--- config.mk ---
export PLATFORM = ihp-sg13g2
export DESIGN_NAME = bu2020_fetch
export DESIGN_NICKNAME = d
export VERILOG_FILES = /design/src/rtl/bu2020_fetch.sv
export SDC_FILE = /design/constraint.sdc
export NUM_CORES = 1
export LEC_CHECK = 0
export ABC_AREA = 1
export BUFFER_PORTS_ARGS = -buffer_cell sg13g2_buf_2
export CAP_MARGIN = 10
export CELL_PAD_IN_SITES_DETAIL_PLACEMENT = 0
export CELL_PAD_IN_SITES_GLOBAL_PLACEMENT = 2
export CORE_UTILIZATION = 35
export DETAILED_ROUTE_END_ITERATION = 16
export PLACE_DENSITY_LB_ADDON = 0.1
export SLEW_MARGIN = 25
export SYNTH_ARGS = -nofsm -noshare
export SYNTH_HDL_FRONTEND = slang
export SYNTH_SLANG_ARGS = --single-unit
--- constraint.sdc ---
create_clock -name clk -period 1.1 [get_ports clk]
set_input_delay 0.055 -clock clk [delete_from_list [all_inputs] [get_ports clk]]
set_output_delay 0.055 -clock clk [all_outputs]
set_load 0.05 [all_outputs]
--- src/rtl/bu2020_fetch.sv ---
`timescale 1ns/1ps
// bu2020_fetch: instruction fetch unit for the BU2020 core.
// Owns the fetch PC, issues one outstanding word read at a time and buffers
// returned instructions in a small prefetch queue drained by execute through
// a valid/ready handshake. A redirect from execute flushes all stale state.
module bu2020_fetch #(
  parameter logic [15:0] RESET_PC = 16'h0000,
  parameter int unsigned PC_STEP  = 4,
  parameter int unsigned DEPTH    = 2
) (
  input  logic        clk,
  input  logic        rst_n,
  output logic        mem_req,
  output logic [15:0] mem_addr,
  input  logic        mem_ack,
  input  logic [15:0] mem_rdata,
  output logic        instr_valid,
  output logic [15:0] instr,
  output logic [15:0] instr_pc,
  input  logic        instr_ready,
  input  logic        redirect_valid,
  input  logic [15:0] redirect_pc
);

  localparam int unsigned PW      = (DEPTH > 1) ? $clog2(DEPTH) : 1;
  localparam int unsigned CW      = $clog2(DEPTH + 1);
  localparam logic [15:0] STEP_C  = 16'(PC_STEP);
  localparam logic [CW-1:0] DEPTH_C = CW'(DEPTH);
  localparam logic [CW-1:0] ONE_C   = CW'(1);
  localparam logic [CW-1:0] ZERO_C  = CW'(0);
  localparam logic [PW-1:0] PONE_C  = PW'(1);

  typedef enum logic [1:0] {
    S_IDLE = 2'd0,
    S_WAIT = 2'd1,
    S_DROP = 2'd2
  } state_t;

  state_t        state_r;
  logic [15:0]   fetch_pc_r;
  logic [15:0]   q_instr_r [DEPTH];
  logic [15:0]   q_pc_r    [DEPTH];
  logic [PW-1:0] rd_ptr_r;
  logic [PW-1:0] wr_ptr_r;
  logic [CW-1:0] count_r;
  logic          mem_req_r;
  logic [15:0]   mem_addr_r;
  logic          instr_valid_r;

  logic          push_s;
  logic          pop_s;
  logic [CW-1:0] count_next_s;
  logic [15:0]   pc_inc_s;

  // Queue bookkeeping: a redirect flushes and overrides any push or pop.
  always_comb begin
    push_s       = 1'b0;
    pop_s        = 1'b0;
    count_next_s = count_r;
    pc_inc_s     = fetch_pc_r + STEP_C;
    if (redirect_valid) begin
      push_s       = 1'b0;
      pop_s        = 1'b0;
      count_next_s = ZERO_C;
    end else begin
      push_s = (state_r == S_WAIT) && mem_ack;
      pop_s  = (count_r != ZERO_C) && instr_ready;
      if (push_s && !pop_s) begin
        count_next_s = count_r + ONE_C;
      end else if (pop_s && !push_s) begin
        count_next_s = count_r - ONE_C;
      end else begin
        count_next_s = count_r;
      end
    end
  end

  // Prefetch queue storage: written only on an accepted memory response.
  always_ff @(posedge clk or negedge rst_n) begin
    if (!rst_n) begin
      for (int unsigned i = 0; i < DEPTH; i++) begin
        q_instr_r[i] <= 16'h0000;
        q_pc_r[i]    <= 16'h0000;
      end
    end else if (push_s) begin
      q_instr_r[wr_ptr_r] <= mem_rdata;
      q_pc_r[wr_ptr_r]    <= mem_addr_r;
    end
  end

  // Queue pointers, occupancy and the registered head-valid flag.
  always_ff @(posedge clk or negedge rst_n) begin
    if (!rst_n) begin
      rd_ptr_r      <= {PW{1'b0}};
      wr_ptr_r      <= {PW{1'b0}};
      count_r       <= ZERO_C;
      instr_valid_r <= 1'b0;
    end else begin
      count_r       <= count_next_s;
      instr_valid_r <= (count_next_s != ZERO_C);
      if (redirect_valid) begin
        wr_ptr_r <= rd_ptr_r;
      end else begin
        if (push_s) wr_ptr_r <= wr_ptr_r + PONE_C;
        if (pop_s)  rd_ptr_r <= rd_ptr_r + PONE_C;
      end
    end
  end

  // Fetch FSM: owns the fetch PC and the registered memory request.
  always_ff @(posedge clk or negedge rst_n) begin
    if (!rst_n) begin
      state_r    <= S_IDLE;
      fetch_pc_r <= RESET_PC;
      mem_req_r  <= 1'b0;
      mem_addr_r <= 16'h0000;
    end else begin
      case (state_r)
        S_IDLE: begin
          if (redirect_valid) begin
            fetch_pc_r <= redirect_pc;
            mem_addr_r <= redirect_pc;
            mem_req_r  <= 1'b1;
            state_r    <= S_WAIT;
          end else if (count_r < DEPTH_C) begin
            mem_addr_r <= fetch_pc_r;
            mem_req_r  <= 1'b1;
            state_r    <= S_WAIT;
          end
        end
        S_WAIT: begin
          if (mem_ack) begin
            if (redirect_valid) begin
              // Returned word belongs to the old stream: drop it, restart.
              fetch_pc_r <= redirect_pc;
              mem_addr_r <= redirect_pc;
              mem_req_r  <= 1'b1;
              state_r    <= S_WAIT;
            end else begin
              fetch_pc_r <= pc_inc_s;
              mem_addr_r <= pc_inc_s;
              if (count_next_s < DEPTH_C) begin
                mem_req_r <= 1'b1;
                state_r   <= S_WAIT;
              end else begin
                mem_req_r <= 1'b0;
                state_r   <= S_IDLE;
              end
            end
          end else if (redirect_valid) begin
            // Old request must still complete; hold it and discard later.
            fetch_pc_r <= redirect_pc;
            state_r    <= S_DROP;
          end
        end
        S_DROP: begin
          if (mem_ack) begin
            fetch_pc_r <= redirect_valid ? redirect_pc : fetch_pc_r;
            mem_addr_r <= redirect_valid ? redirect_pc : fetch_pc_r;
            mem_req_r  <= 1'b1;
            state_r    <= S_WAIT;
          end else if (redirect_valid) begin
            fetch_pc_r <= redirect_pc;
          end
        end
        default: begin
          state_r   <= S_IDLE;
          mem_req_r <= 1'b0;
        end
      endcase
    end
  end

  assign mem_req     = mem_req_r;
  assign mem_addr    = mem_addr_r;
  assign instr_valid = instr_valid_r;
  assign instr       = q_instr_r[rd_ptr_r];
  assign instr_pc    = q_pc_r[rd_ptr_r];

endmodule

==> out/results.txt <==
Status: finished with violations
Failing checks: max-fanout violations
Syn Inst Count: 601
Final setup vio count: 0
Synth area leader: dfrbpq_1
VDD IR max: 31.8 mV
Prevailing post-synth register cell: dfrbpq_1
CTS Root Cell: buf_8
Worst Max-Slew Pin Slew: 0.236 ns
Mean Syn Cell Area: 16.0 sq um
Worst-path fanout max: 7
Initial antenna violation count: 0
Flop2flop setup slack: 0.008 ns
Overall power: 20.0 mW
Period utilisation layout: 0.993
Core Box Area: 0.0268 sq mm
Maximum clock rate: 915 MHz
Startpoint Class: register
Critical path endpoint category: register
N_diodes: 0
Synth warn: 1
Chip Width: 201 um
R2r worst-path depth: 10
First-pass GRT wire length: 31.2 mm
Critical path type: reg -> reg
Synth top area share: 0.531
Initial Util: 0.357
Vias in the first global route: 4,865
IO Count: 87
Hold Startpoint: mem_ack
Cells on Worst Hold Path: 4
FF+latch count, synth: 104
Final Max Tran Viols: 0
LEAKAGE: 964 nW
Cell area after synthesis: 0.00959 sq mm
Max Cap Violations: 0
Critical path required time: 1.28 ns
Filler Cell Count: 1,622
HP Class: in -> reg
GPL Wtd Cong: 0.476
DRC viols: 0
Largest net degree at the start of global routing: 17
Most frequent cells in the layout: 98 x nand2_1, 94 x dfrbpq_1, 74 x buf_2
Power per cell area: 1550 mW/mm^2
Worst reg2reg startpoint: fetch_pc_r[8]
# port buffers: 86
Post-detail-place hpwl: 15.8 mm
RSZ-0062 raised after global routing: true
Clk Latency, worst-skew pair: 0.30 ns
DRT Pass-1 Iters: 4
Commonest non-fill, non-tap cell in the layout: nand2_1
Total Wirelength: 20.1 mm
Final Util: 0.482
Hold Path End: state_r[0]
Synth unique cells: 26
Vias/cell: 5.65
Die extent in y: 201 um
TritonCTS clock tree: done
Sequential area share after synthesis: 0.531
# Taps: 0
Layout Nets: 842
Grt ovf: 0
Sink Count: 104
Std-Cell Rows: 43
Worst reg2reg endpoint: fetch_pc_r[14]
Total die area: 0.0402 sq mm
Minimum clock period after layout: 1.09 ns
Total CTS buffers: 17
Top cells by area, synth: dfrbpq_1 53%, nand2_1 8.4%, mux2_1 6.1%
Worst path arrival time: 1.28 ns
Final Hold Fails: 0
Vias: 4,584
Clk buf depth: 2
Syn Nets: 638
Slew headroom: 0.906
Initial DRC count: 175
CTS H-tree depth: 4
Synth-to-layout area growth: 34.8%
Worst Clk Skew: 0.00393 ns
Tot GR Track Use: 0.0679
Antenna-violating nets left: 0
Drt wl/cell: 24.8 um
Clk slew on worst S/H paths: 0.03 ns
Share of cells above drive strength 1: 0.289
Max-fanout violation count: 1
==> power breakdown <==
part,switching (mW),internal [mW]
combinational,4.82,3.52
sequential,0.692,7.66
clock,1.11,2.20
total,6.63,13.4
==> metal layers <==
| layer | share of wire | wire, um | global-route usage | vias to the layer above |
|---|---|---|---|---|
| Metal1 | - | - | - | 2470 |
| Metal2 | 0.53 | 10600 | 0.162 | 2062 |
| Metal3 | 0.45 | 9010 | 0.112 | 52 |
| Metal4 | 0.022 | 447 | 0.00222 | 0 |
| Metal5 | 0 | 0 | 0 | - |
==> stage by stage <==
stage / hold slack [ns] / area [sq um] / worst slack [ns] / std cells / setup TNS, ns
2_1_floorplan: 0.152 / 9590 / 0.127 / 601 / 0
3_3_place_gp: 0.241 / 11000 / -0.00100 / 754 / -0.00100
3_5_place_dp: 0.242 / 11000 / 0.0144 / 754 / 0
4_1_cts: 0.00934 / 12300 / 0.00336 / 796 / 0
5_1_grt: 0.0271 / 12900 / -0.0845 / 811 / -0.823
6_report: 0.0309 / 12900 / 0.00762 / 811 / 0
==> sequential cells by signal, summed over array words and instances, names as in the netlist <==
name and cells:
count_r 2, fetch_pc_r 16, instr_valid 1, mem_addr 16, mem_req 1, q_instr_r 32, q_pc_r 32, rd_ptr_r 1
state_r 2, wr_ptr_r 1
==> cell type report <==
class | count | area (sq um) | share of cell area
inverter | 69 | 394 | 0.0304
multi-input combinational | 391 | 3840 | 0.297
clock inverter | 8 | 43.5 | 0.00337
timing repair buffer | 222 | 2790 | 0.216
clock buffer | 17 | 749 | 0.0579
sequential | 104 | 5110 | 0.395
==> worst max-delay path by stage <==
stage	startpoint	to	slack [ns]	depth (start not counted)
detailed placement	state_r[1]	q_pc_r[25]	0.01	8
global placement	fetch_pc_r[2]	fetch_pc_r[10]	-0.001	8
CTS	rd_ptr_r	instr[3]	0.003	4
global route	fetch_pc_r[3]	mem_addr[14]	-0.08	8
floorplan	fetch_pc_r[2]	mem_addr[13]	0.13	11
finish	fetch_pc_r[8]	fetch_pc_r[14]	0.008	10
==> critical path, stage by stage, from the launching register on <==
cell and delay [ns]:
dfrbpq_2 0.19, nand2_1 0.06, nor2_2 0.08, nand2_2 0.08, nor2b_2 0.12, nand3_1 0.18, nand2_1 0.08, nand2_1 0.06
nand2_1 0.04, nand2_1 0.05, nand2_1 0.03
==> Yosys cell counts, drive strengths merged (2+ instances only) <==
library cell,instances
nand2b,7
a21o,2
nor2,53
nand3,25
inv,69
a22oi,16
nand2,118
a21oi,67
mux2,32
o21ai,62
nor2b,5
dfrbpq,104
buf,37
==> cell families after synthesis <==
| group | after synthesis | synth area share |
|---|---|---|
| AO/OA/AOI/OAI | 147 | 0.147 |
| AND/OR/NAND/NOR | 210 | 0.172 |
| flip-flops | 104 | 0.531 |
| XOR/XNOR | 2 | 0.00303 |
| buffers and inverters | 106 | 0.0866 |
| multiplexers | 32 | 0.0605 |
==> repair_timing <==
item | CTS | global route
setup buffers | 1 | 17
resized for setup | 29 | 86
endpoints found under the hold margin | 32 | 0
pin swaps | 0 | 17
endpoints found under the setup margin | 25 | 88
hold buffers | 16 | 0
Note: power is estimated with default switching activity, not from simulation.
